**config.mk**
```make
export PLATFORM = asap7
export DESIGN_NAME = uart_tx_arbiter
export DESIGN_NICKNAME = d
export VERILOG_FILES = /design/src/rtl/uart_tx_arbiter.sv
export SDC_FILE = /design/constraint.sdc
export NUM_CORES = 1
export LEC_CHECK = 0
export BUFFER_PORTS_ARGS = -buffer_cell BUFx2_ASAP7_75t_R
export CAP_MARGIN = 15
export CORE_MARGIN = 1.2
export CORE_UTILIZATION = 52
export CORNER = BC
export CTS_CLUSTER_SIZE = 40
export DETAILED_ROUTE_END_ITERATION = 8
export PLACE_DENSITY = 0.84
export SKIP_LAST_GASP = 1
export SLEW_MARGIN = 20
export SYNTH_ARGS = -nofsm -noshare
export SYNTH_HDL_FRONTEND = slang
export SYNTH_SLANG_ARGS = --single-unit
```
**constraint.sdc**
```tcl
# times in ps, capacitances in fF
create_clock -name clk -period 270 [get_ports clk]
set_input_delay 27 -clock clk [delete_from_list [all_inputs] [get_ports clk]]
set_output_delay 27 -clock clk [all_outputs]
set_load 1 [all_outputs]
```
**src/rtl/uart_tx_arbiter.sv**
```systemverilog
// uart_tx_arbiter: round-robin sharing of one uart_tx among NUM_REQ byte producers; define TXARB_TIMEOUT_EN for the watchdog
module uart_tx_arbiter #(
  parameter int NUM_REQ        = 2,
  parameter int GAP_CYCLES     = 0,
  parameter int TIMEOUT_CYCLES = 480000
) (
  input  logic                       clk,
  input  logic                       rst_n,
  input  logic [NUM_REQ-1:0]         req_valid,
  input  logic [8*NUM_REQ-1:0]       req_byte,
  output logic [NUM_REQ-1:0]         req_ready,
  output logic                       o_tx_dv,
  output logic [7:0]                 o_tx_byte,
  input  logic                       i_tx_active,
  input  logic                       i_tx_done,
  output logic                       o_busy,
  output logic [$clog2(NUM_REQ)-1:0] o_grant,
  output logic                       o_timeout
);
  localparam int IW = $clog2(NUM_REQ);
  localparam int GW = (GAP_CYCLES > 1) ? $clog2(GAP_CYCLES) : 1;
  typedef enum logic [2:0] {IDLE, LAUNCH, WAIT_ACTIVE, WAIT_DONE, GAP} state_t;
  state_t        state_q, state_d;
  logic [IW-1:0] last_grant_q, last_grant_d, grant_q, grant_d, pick, idx;
  logic [7:0]    byte_q, byte_d;
  logic [GW-1:0] gap_q, gap_d;
  logic          found, accept, timeout;
  // round-robin scan starting just after the last granted requester
  always_comb begin
    found = 1'b0;
    pick  = '0;
    idx   = '0;
    for (int k = 1; k <= NUM_REQ; k++) begin
      idx = IW'((int'(last_grant_q) + k) % NUM_REQ);
      if (!found && req_valid[idx]) begin
        found = 1'b1;
        pick  = idx;
      end
    end
  end
  assign accept    = (state_q == IDLE) && found;
  assign req_ready = accept ? (NUM_REQ'(1) << pick) : '0;
  assign o_tx_dv   = state_q == LAUNCH;
  assign o_busy    = state_q != IDLE;
  assign o_tx_byte = byte_q;
  assign o_grant   = grant_q;
  assign o_timeout = timeout;
`ifdef TXARB_TIMEOUT_EN
  localparam int TW = $clog2(TIMEOUT_CYCLES + 1);
  logic [TW-1:0] wd_q, wd_d;
  // watchdog: cleared at accept, counts while waiting on the transmitter
  always_comb begin
    wd_d    = wd_q;
    timeout = 1'b0;
    if (accept) wd_d = '0;
    else if (state_q == WAIT_ACTIVE || state_q == WAIT_DONE) begin
      wd_d    = wd_q + 1'b1;
      timeout = !i_tx_done && (wd_q == TW'(TIMEOUT_CYCLES - 1));
    end
  end
  // watchdog counter register
  always_ff @(posedge clk or negedge rst_n)
    if (!rst_n) wd_q <= '0;
    else wd_q <= wd_d;
`else
  assign timeout = 1'b0;
`endif
  // next-state: accept, launch, track active/done, optional idle gap
  always_comb begin
    state_d      = state_q;
    last_grant_d = last_grant_q;
    grant_d      = grant_q;
    byte_d       = byte_q;
    gap_d        = gap_q;
    case (state_q)
      IDLE: if (accept) begin
        state_d      = LAUNCH;
        last_grant_d = pick;
        grant_d      = pick;
        byte_d       = req_byte[int'(pick)*8 +: 8];
      end
      LAUNCH: state_d = WAIT_ACTIVE;
      WAIT_ACTIVE, WAIT_DONE: begin
        if (i_tx_done) begin
          state_d = (GAP_CYCLES == 0) ? IDLE : GAP;
          gap_d   = GW'(GAP_CYCLES - 1);
        end else if (timeout) state_d = IDLE;
        else if (state_q == WAIT_ACTIVE && i_tx_active) state_d = WAIT_DONE;
      end
      GAP: begin
        state_d = (gap_q == '0) ? IDLE : GAP;
        gap_d   = (gap_q == '0) ? gap_q : gap_q - 1'b1;
      end
      default: state_d = IDLE;
    endcase
  end
  // state and datapath registers
  always_ff @(posedge clk or negedge rst_n)
    if (!rst_n) begin
      state_q      <= IDLE;
      last_grant_q <= IW'(NUM_REQ - 1);
      grant_q      <= '0;
      byte_q       <= '0;
      gap_q        <= '0;
    end else begin
      state_q      <= state_d;
      last_grant_q <= last_grant_d;
      grant_q      <= grant_d;
      byte_q       <= byte_d;
      gap_q        <= gap_d;
    end
endmodule

```
# Word-level counts from Yosys, hierarchy flattened
# Index checks and enable logic that the tools add are counted.
[totals]
inputBits = 22
memories = 0
mem_bits_rw = 0
word_cells = 47
reg_bits = 14
rom_bits = 0
latchBits = 0
[op_classes]
bitwise = 0
add_sub_neg = 3
n_shift = 2
n_mul = 0
n_mux = 17
n_lt_le_gt_ge = 2
div = 0
n_eq_ne = 7
n_reduce_logical = 11
[ops]
columns = ["cell", "count"]
rows = [
  ["$shiftx A16 B5 Y8", 1],
  ["$mux W3", 4],
  ["$pmux W3 S4", 1],
  ["$mux W1", 10],
  ["$eq A3 B2 Y1 const B", 2],
  ["$reduce_and A2 Y1", 3],
  ["$lt A1 B2 Y1 const B", 2],
  ["$ne A2 B2 Y1 const B", 2],
  ["$eq A3 B1 Y1 const B", 1],
  ["$eq A3 B3 Y1 const B", 1],
  ["$logic_and A1 B1 Y1", 3],
  ["$logic_not A3 Y1", 1],
  ["$ne A3 B3 Y1 const B", 1],
  ["$reduce_bool A3 Y1", 1],
  ["$add A1 B1 Y1 const B", 2],
  ["$mux W2", 1],
  ["$pmux W1 S2", 1],
  ["$reduce_bool A2 Y1", 1],
  ["$reduce_or A2 Y1", 1],
  ["$shl A1 B1 Y2 const A", 1],
  ["$logic_not A1 Y1", 1],
  ["$sub A1 B1 Y1 const B", 1],
]

# Logic depth before layout (Yosys ltp)
# Gate-level depths: netlist of the first run.
[depth]
ltp_word = 10
ltp_mapped = 4
ltp_nobuf = 4

# Least setup slack after synthesis of the first run
# Ideal clock, no wire load.
[synth_timing]
path_type = "reg2out"
startpoint = "register state_q[2]"
endpoint = "output port req_ready[0]"
t_required_ps = 243.0
path_stages_with_launch = 5
n_path_buf = 1
path_slack_ps = 102.0
t_arrival_ps = 141.0
path_cell_list = "DFFASRHQNx1 -> AND3x4 -> OAI21x1 -> BUFx6f -> NOR2x1"
[synth_between]
elab_chain_len = 3
[synth_rtl]
columns = ["element", "line_no", "source"]
rows = [
  ["start: declaration", "23", "state_t state_q, state_d;"],
  ["start signal: assignment", "106", "state_q <= state_d;"],
  ["$logic_not A3 Y1", "41", "assign accept = (state_q == IDLE) && found;"],
  ["$logic_and A1 B1 Y1", "41", ""],
  ["$mux W2", "42", "assign req_ready = accept ? (NUM_REQ'(1) << pick) : '0;"],
  ["end: declaration", "11", "output logic [NUM_REQ-1:0] req_ready,"],
]
# Every way passes these cells.

# Worst setup path after layout of the first run
# Ends and elaborated chain as after synthesis.

==> results of run 1 <==
metal layers:
metal | part of all wire | up-vias | GRT usage
M7 | 0 | - | 0
M6 | 0 | 0 | 0
M5 | 0.096 | 0 | 0.0424
M4 | 0.096 | 26 | 0.0256
M3 | 0.49 | 75 | 0.126
M2 | 0.32 | 494 | 0.119
M1 | - | 371 | -
cell usage in the layout (no fill, tap or decap), drive strengths merged:
| cell | n |
|---|---|
| AND2 | 1 |
| AND3 | 4 |
| AO21 | 9 |
| AOI21 | 3 |
| BUF | 39 |
| DFFASRHQN | 14 |
| INV | 16 |
| NAND2 | 10 |
| NOR2 | 1 |
| OA21 | 10 |
| OA211 | 10 |
| OAI21 | 2 |
| OR2 | 1 |
| OR3 | 1 |
| TIEHI | 14 |
| TIELO | 1 |
flip-flops by register name (all words and copies together), names as in the netlist:
register and flops:
gap_q 1, o_tx_byte 8, last_grant_q 1, state_q 3
o_grant 1
how the worst min path moves through the flow:
stage,slack [ps],startpoint,cells past startpoint,endpoint
2_1_floorplan,1,rst_n,0,last_grant_q$_DFFE_PN1P_
3_3_place_gp,32,rst_n,1,o_grant$_DFFE_PN0P_
3_5_place_dp,32,rst_n,1,o_grant$_DFFE_PN0P_
4_1_cts,10,rst_n,2,o_tx_byte[1]$_DFFE_PN0P_
5_1_grt,10,rst_n,2,o_grant$_DFFE_PN0P_
6_report,10,rst_n,2,o_tx_byte[6]$_DFFE_PN0P_
critical path, cell delays in order, from the launching register on:
cell         delay (ps)
DFFASRHQNx1          59
AND3x4               29
OAI21x1              41
NOR2x1               14
BUFx2                16
cell families after synthesis:
group	after synthesis	synth area share
buffers and inverters	20	0.0908
other	2	0.00746
AO/OA/AOI/OAI	34	0.305
flip-flops	14	0.453
AND/OR/NAND/NOR	18	0.144
what timing repair did:
action / 4_1_cts / 5_1_grt
hold buffers: 1 / 0
hold endpoints to repair: 13 / 0
endpoints found under the setup margin: 0 / 0
gates resized for setup: 0 / 0
power groups by stage:
stage	logic (mW)	clock network [mW]	registers, mW
after floorplan	0.170	0	0.156
after detailed placement	0.212	0	0.167
final	0.211	0.0571	0.165
after global placement	0.208	0	0.166
after global routing	0.224	0.0594	0.168
after CTS	0.213	0.0576	0.165
through the flow:
stage | area (sq um) | std cells
2_1_floorplan | 12.3 | 101
3_3_place_gp | 15.4 | 165
3_5_place_dp | 15.4 | 165
4_1_cts | 15.9 | 170
5_1_grt | 15.9 | 170
6_report | 15.9 | 170
final cells by class:
class / count / share of cell area
clock buffer: 4 / 0.0248
inverter: 16 / 0.0441
multi-input combinational: 52 / 0.332
sequential: 14 / 0.335
tap: 34 / 0.0625
tie: 15 / 0.0414
timing repair buffer: 35 / 0.161
==> results.yml, run 1 <==
power_and_ir_drop:
  share_clk_of_total_power: 0.132
  pwr_density_cell_mw_per_mm2: 27300
  p_switching_uw: 154
  internal_power_uw: 280
  totalPowerFinal_uw: 434
  p_leak_nw: 7.45
  peakVddDrop_mv: 9.21
  combPwrFrac: 0.487
  sequentialPowerShare: 0.381
  sw_frac_of_total: 0.355
worst_setup_path:
  cp.arrival_ps: 195
  cp.required_ps: 243
  worst_r2r_startpoint: "state_q[2]$_DFFE_PN0P_"
  critPathLaunchType: "flop"
  worst-path-max-fanout: 18
  timing.critical_path.to: "req_ready[0]"
  capturing_element_type_of_the_critical_path: "output pin"
  worst_setup_path_startpoint: "state_q[2]$_DFFE_PN0P_"
  reg2reg_depth: 4
  regToRegSetupSlack_ps: 86
  crit-reg2reg-capture: "o_tx_byte[0]$_DFFE_PN0P_"
  crit_type: "reg2out"
synthesis:
  netlist_area_before_placement_sq_um: 11.7
  postSynth.asyncResetShare: 1.00
  syn-instance-count: 88
  ys_ff_latch: 14
  yosys_warnings: 1
  synth-seq-area-share: 0.453
  syn-mean-instance-area_sq_um: 0.133
  yosysTopAreaCell: "DFFASRHQNx1"
  synth.cells.most_frequent: "INVx1, DFFASRHQNx1, NAND2x1, OA211x2, OA21x2"
  ys_dominant_reg_cell: "DFFASRHQNx1"
  yosys.area.top_type_share: 0.453
  synth_cell_type_count: 19
  ys_top_cells_by_area: "DFFASRHQNx1, OA211x2, OA21x2"
  post-synth-top-count-cell: "INVx1"
clock_network:
  clkSinkCount: 14
  post-cts-setup-buffer-count: 0
  htree_levels: 1
  ctsLongestPathBuffers: 2
  tritoncts.num_buffers: 3
  clock_latency_ps: 31
  cts-root-buf: "BUFx2"
  worst_setup_hold_path_clk_slew_ps: 19
  tritoncts: "built"
floorplan:
  dieArea_sq_um: 51.1
  ioPinCount: 36
  floorplan.rows: 17
  standard_cell_core_area_sq_um: 21.6
  die_h_um: 7.15
  dieWidth_um: 7.15
  initial_util: 0.544
final_layout:
  layout.area.seq_sq_um: 5.31
  drive_above_1_share: 0.463
  final_net_count: 159
  num_antenna_cells: 0
  multi_input_area_sq_um: 5.26
  finalCoreUtilization: 0.736
  area_delta_synth_final_pct: 35.3
  fillers: 121
timing:
  timing_worst_slew_pin_value_ps: 111
  final_period_minus_worst_setup_slack_ps: 222
  fin_worst_skew_ps: 1.87
  clock.fmax_mhz: 4500
  final.setup.tns_ps: 0
  layout_setup_ws_ps: 47.7
  timing_hold_violations_final: 0
  unrepaired_setup_endpoints_after_global_routing: "no"
  worst_hold_slack_ps: 9.58
  slew_viol_final: 0
  finalCritPeriodShare: 0.823
  setup_violations: 0
  slew_headroom: 0.652
placed_design:
  gp_routability_congestion: 0.528
  portBuffers: 34
  post-dp-hpwl_um: 198
  place_ws_ps: 87.4
global_route:
  grtUsageTotal: 0.0634
  grt_pass1_vias: 1013
  grt.overflow.total: 0
  grt_start_max_net_pins: 19
  global_route_wire_length_before_repair_um: 409
outcome:
  outcome: "finished clean"
detailed_routing:
  drt_pre_antenna_iters: 3
  routed-wl-m4_um: 24
  vias: 966
  first_iter_violations: 15
  postRouteAntennaNets: 0
  detail_route.wirelength.m2_um: 79
  drt-vias-per-instance: 5.68
  m3WireLength_um: 121
  wl_per_cell_um: 1.46
  total_wire_length_after_detailed_routing_um: 249
  route.detailed.drc: 0
flow_run:
  cap_violations: 0
worst_hold_path:
  worst_hold_path_type: "in2async"
(Power assumes the default switching activity.)
==> inputs of run 2 (changes only) <==
Settings changed: CORE_UTILIZATION 52 to 44, PLACE_DENSITY 0.84 to 0.76.
Clock period 270 ps to 190 ps, I/O delays scaled along.
==> run 2 against run 1 <==
Sequential power is 39% higher. Setup slack worse by 40 ps. Non-clock buffer count up 5. Flip-flop and latch count unchanged. Clock skew shrank 0.27 ps. Worst hold slack got worse by 8.0 ps. Clock power shrank 2%. Sequential share of layout area is 0.78 points lower. Core utilization is 7.7 points lower. Critical endpoint unchanged. Largest cell class unchanged. Largest power group unchanged.
==> results.yml, run 2 (synthesis gave the netlist of run 1 again) <==
final_layout:
  area_delta_synth_final_pct: 38.6
  fillers: 151
  largest_register_ff_count: 8
  final_common_cell: "BUFx2"
  final_net_count: 164
  final_cell_count_no_fill: 176
  drive_above_1_share: 0.479
  layout.cells.most_common_list: "BUFx2, INVx1, DFFASRHQNx1, TIEHIx1"
  num_antenna_cells: 0
floorplan:
  initial_util: 0.475
  die_h_um: 7.56
  floorplan.rows: 18
  dieArea_sq_um: 57.2
  standard_cell_core_area_sq_um: 24.7
  ioPinCount: 36
  dieWidth_um: 7.56
worst_setup_path:
  reg2reg_depth: 3
  cp.arrival_ps: 164
  crit-reg2reg-capture: "o_tx_byte[4]$_DFFE_PN0P_"
  capturing_element_type_of_the_critical_path: "output pin"
  worst_r2r_startpoint: "last_grant_q$_DFFE_PN1P_"
  cp.required_ps: 171
  critPathLaunchType: "flop"
  crit_type: "reg2out"
  regToRegSetupSlack_ps: 32
  worst-path-max-fanout: 9
detailed_routing:
  route.detailed.drc: 0
  drt-vias-per-instance: 5.53
  highest-signal-layer: "M5"
  wl_per_cell_um: 1.46
  m3WireLength_um: 119
  drt_pre_antenna_iters: 2
  first_iter_violations: 8
  detail_route.wirelength.m2_um: 84
  postRouteAntennaNets: 0
  vias: 973
  total_wire_length_after_detailed_routing_um: 257
  routed-wl-m4_um: 30
clock_network:
  htree_levels: 1
  ctsLongestPathBuffers: 2
  clkSinkCount: 14
  clock_latency_ps: 31
  cts-root-buf: "BUFx2"
  tritoncts: "built"
  tritoncts.num_buffers: 3
  worst_setup_hold_path_clk_slew_ps: 18
placed_design:
  portBuffers: 34
  gp_routability_congestion: 0.472
  post-dp-hpwl_um: 206
  dp.cells: 170
timing:
  timing_worst_slew_pin_value_ps: 67.4
  setup_violations: 0
  final.setup.tns_ps: 0
  timing_hold_violations_final: 0
  fin_worst_skew_ps: 1.60
  slew_viol_final: 0
  worst_hold_slack_ps: 1.61
  slew_headroom: 0.789
  unrepaired_setup_endpoints_after_global_routing: "no"
  final_period_minus_worst_setup_slack_ps: 183
  clock.fmax_mhz: 5470
  finalCritPeriodShare: 0.962
flow_run:
  cap_violations: 0
global_route:
  grt_pass1_vias: 993
  grt_start_max_net_pins: 15
  grtUsageTotal: 0.0586
  grt.overflow.total: 0
  global_route_wire_length_before_repair_um: 434
power_and_ir_drop:
  pwr_density_cell_mw_per_mm2: 37800
  peakVddDrop_mv: 14.2
  p_leak_nw: 7.90
outcome:
  outcome: "finished clean"
worst_hold_path:
  worst_hold_path_type: "in2async"
-- run 2: cell count changes in the layout (fill, tap and decap cells not counted), sizes merged --
cell  before  now
BUF       39   43
-- run 2: worst max path at each step --
stage                                         from                  endpoint  slack, ps  cells after the start
after floorplan             state_q[2]$_DFFE_PN0P_              req_ready[0]         30                      4
after global placement    last_grant_q$_DFFE_PN1P_  o_tx_byte[1]$_DFFE_PN0P_         37                      3
after detailed placement  last_grant_q$_DFFE_PN1P_  o_tx_byte[3]$_DFFE_PN0P_         35                      3
after CTS                   state_q[0]$_DFFE_PN0P_              req_ready[0]        0.3                      5
after global routing        state_q[0]$_DFFE_PN0P_              req_ready[0]        0.2                      5
final                       state_q[0]$_DFFE_PN0P_              req_ready[0]          7                      5
-- run 2: repair_timing --
item | CTS | global route
endpoints found under the setup margin | 1 | 1
pin swaps | 0 | 1
hold endpoints to repair | 14 | 0
gates resized for setup | 0 | 1
hold buffers | 1 | 0
setup buffers | 1 | 1
-- run 2: metrics by stage --
| step | instance area [sq um] | utilization | worst slack [ps] | power, mW |
|---|---|---|---|---|
| final | 16.2 | 0.658 | 7.28 | 0.615 |
| after global routing | 16.2 | 0.658 | 0.228 | 0.640 |
| after CTS | 16.1 | 0.652 | 0.303 | 0.607 |
| after detailed placement | 15.7 | 0.637 | 35.4 | 0.546 |
| after global placement | 15.7 | 0.637 | 36.8 | 0.543 |
| after floorplan | 12.3 | - | 30.0 | 0.462 |
-- run 2: layer usage --
metal	GRT usage	up-vias
M1	-	380
M2	0.118	491
M3	0.109	75
M4	0.0256	27
M5	0.0372	0
M6	0	0
M7	0	-
-- run 2: final cells by class --
type	instances	area, sq um	share of cell area
multi-input cells	52	5.26	0.324
inverters	16	0.700	0.0431
well taps	36	1.05	0.0646
tie cells	15	0.656	0.0404
flip-flops and latches	14	5.31	0.327
repair buffers	40	3.05	0.188
clock buffers	3	0.219	0.0135
-- run 2: worst max-delay path, cell delays in order (launching register included) --
cell         delay, ps
DFFASRHQNx1         51
AND3x4              27
OAI21x1             12
BUFx6f              18
NOR2x1               8
BUFx2               13
-- run 2: report_power, final --
group | switching [mW] | internal, mW
logic | 0.139 | 0.190
clock network | 0.0345 | 0.0215
registers | 0.0469 | 0.182
total | 0.220 | 0.394
==> inputs of run 3 (changes only) <==
Settings changed: CORE_UTILIZATION 44 to 49, PLACE_DENSITY 0.76 to 0.8.
Clock period 190 ps to 170 ps, I/O delays scaled along.
==> run 3 against run 2 <==
Total power is 21% higher. Flip-flop and latch count stayed put. Setup slack worse by 2.6 ps. Clock power is 62% higher. Clock-buffer cell count is 1 higher. First-iteration DRC count grew to 3.3 times the previous value. Global-route usage is 0.98 points higher. Die area is 7.0% lower. Via count is 0.21% higher. Routed wire length is 2.7% higher. Clock skew is 0.50 ps higher. Largest power group unchanged.
==> results.yml, run 3 (synthesis gave the netlist of run 1 again) <==
outcome:
  outcome: "finished clean"
power_and_ir_drop:
  pwr_density_cell_mw_per_mm2: 43800
  totalPowerFinal_uw: 741
  peakVddDrop_mv: 14.6
  p_leak_nw: 8.44
global_route:
  grt_use_m2: 0.117
  grt_pass1_vias: 1057
  grt_use_m4: 0.0381
  global_route_wire_length_before_repair_um: 436
  grt.overflow.total: 0
  grt_start_max_net_pins: 14
  global_route.peak_usage_layer: "M3"
  grtUsageTotal: 0.0685
  global_route.usage.m3: 0.134
timing:
  clock.fmax_mhz: 6050
  finalCritPeriodShare: 0.973
  layout_setup_ws_ps: 4.64
  slew_viol_final: 0
  slew_headroom: 0.854
  setup_violations: 0
  fin_worst_skew_ps: 2.09
  timing_worst_slew_pin_value_ps: 46.8
  timing_hold_violations_final: 0
  final_period_minus_worst_setup_slack_ps: 165
final_layout:
  finalCoreUtilization: 0.767
  final_net_count: 171
  final_area_sq_um: 16.9
  drive_above_1_share: 0.507
  area_delta_synth_final_pct: 44.3
  num_antenna_cells: 0
  layout.cells.most_common_list: "BUFx2, INVx1, DFFASRHQNx1, TIEHIx1"
  final_cell_count_no_fill: 182
  largest_register_ff_count: 8
  final_common_cell: "BUFx2"
floorplan:
  dieArea_sq_um: 53.2
  die_h_um: 7.29
  initial_util: 0.531
  ioPinCount: 36
  floorplan.rows: 17
  standard_cell_core_area_sq_um: 22.1
  dieWidth_um: 7.29
worst_setup_path:
  cpMaxStageDelayCell: "DFFASRHQNx1"
  cp.required_ps: 153
  critical_path.n_buffers_inverters: 1
  worst_r2r_startpoint: "state_q[1]$_DFFE_PN0P_"
  capturing_element_type_of_the_critical_path: "output pin"
  regToRegSetupSlack_ps: 19
  cp.arrival_ps: 148
  crit_type: "reg2out"
  series_of_cell_instances_along_the_critical_path: "AND3x4, OAI21x1, NOR2x1, BUFx2"
  timing.critical_path.max_delay_family: "flip-flops"
  crit-reg2reg-capture: "o_tx_byte[2]$_DFFE_PN0P_"
  worst-path-max-fanout: 5
  critPathLaunchType: "flop"
  delay_contributed_by_the_slowest_stage_of_the_critical_path_ps: 48
  reg2reg_depth: 5
  worstSetupPathDepth: 4
placed_design:
  dp.cells: 170
  portBuffers: 34
  placed_area_sq_um: 15.9
  place_ws_ps: 15.2
  post-dp-hpwl_um: 208
  gp_routability_congestion: 0.495
detailed_routing:
  postRouteAntennaNets: 0
  drt_pre_antenna_iters: 3
  route.detailed.drc: 0
  detail_route.wirelength.m2_um: 78
  wl_per_cell_um: 1.45
  drt-vias-per-instance: 5.36
  first_iter_violations: 26
  m3WireLength_um: 127
  routed-wl-m4_um: 33
  vias: 975
  total_wire_length_after_detailed_routing_um: 264
clock_network:
  ctsLongestPathBuffers: 2
  htree_levels: 1
  tritoncts: "built"
  cts-root-buf: "BUFx2"
  clkSinkCount: 14
  tritoncts.num_buffers: 3
  clock_latency_ps: 32
  worst_setup_hold_path_clk_slew_ps: 19
worst_hold_path:
  worst_hold_path_type: "in2async"
flow_run:
  cap_violations: 0
run 3: timing repair:
action / in CTS / in global routing
endpoints found under the hold margin: 15 / 0
pin swaps: 0 / 0
setup buffers: 1 / 2
resized for setup: 0 / 0
hold buffers: 5 / 0
setup endpoints to repair: 1 / 1
run 3: cell type report:
cell class | count | area (sq um)
Fill cell | 119 | 5.15
Clock buffer | 4 | 0.394
Tap cell | 34 | 0.991
Multi-Input combinational cell | 52 | 5.26
Timing Repair Buffer | 47 | 3.60
Sequential cell | 14 | 5.31
Inverter | 16 | 0.700
Tie cell | 15 | 0.656
run 3: worst max-delay path by stage:
stage / startpoint / to / slack, ps
final: state_q[1]$_DFFE_PN0P_ / req_ready[0] / 5
after global routing: state_q[1]$_DFFE_PN0P_ / req_ready[0] / -0.8
after CTS: last_grant_q$_DFFE_PN1P_ / req_ready[1] / 4
after detailed placement: state_q[1]$_DFFE_PN0P_ / o_tx_byte[5]$_DFFE_PN0P_ / 15
after global placement: state_q[1]$_DFFE_PN0P_ / o_tx_byte[6]$_DFFE_PN0P_ / 18
after floorplan: state_q[2]$_DFFE_PN0P_ / req_ready[0] / 12
run 3: power by group:
part,internal [mW],switching [mW],total (mW),leakage [nW]
Sequential,0.204,0.0412,0.245,1.67
Clock,0.0501,0.0408,0.0909,0.283
Combinational,0.231,0.174,0.405,6.48
run 3: per-layer routing:
| metal | up-vias | share of wire |
|---|---|---|
| M1 | 395 | - |
| M2 | 486 | 0.30 |
| M3 | 67 | 0.48 |
| M4 | 27 | 0.13 |
| M5 | 0 | 0.091 |
| M6 | 0 | 0 |
| M7 | - | 0 |
run 3: per-stage QoR:
stage / hold slack, ps / setup TNS, ps
finish: 7.10 / 0
global route: 6.27 / -0.786
CTS: 6.28 / 0
detailed placement: 21.4 / 0
global placement: 21.3 / 0
floorplan: -8.79 / 0
run 3: worst register-to-register path, stage delays in order, from the launching register on:
cell and delay, ps:
DFFASRHQNx1 48, AND3x4 27, OAI21x1 15, BUFx6f 22
NAND2x1 10, OA21x2 17
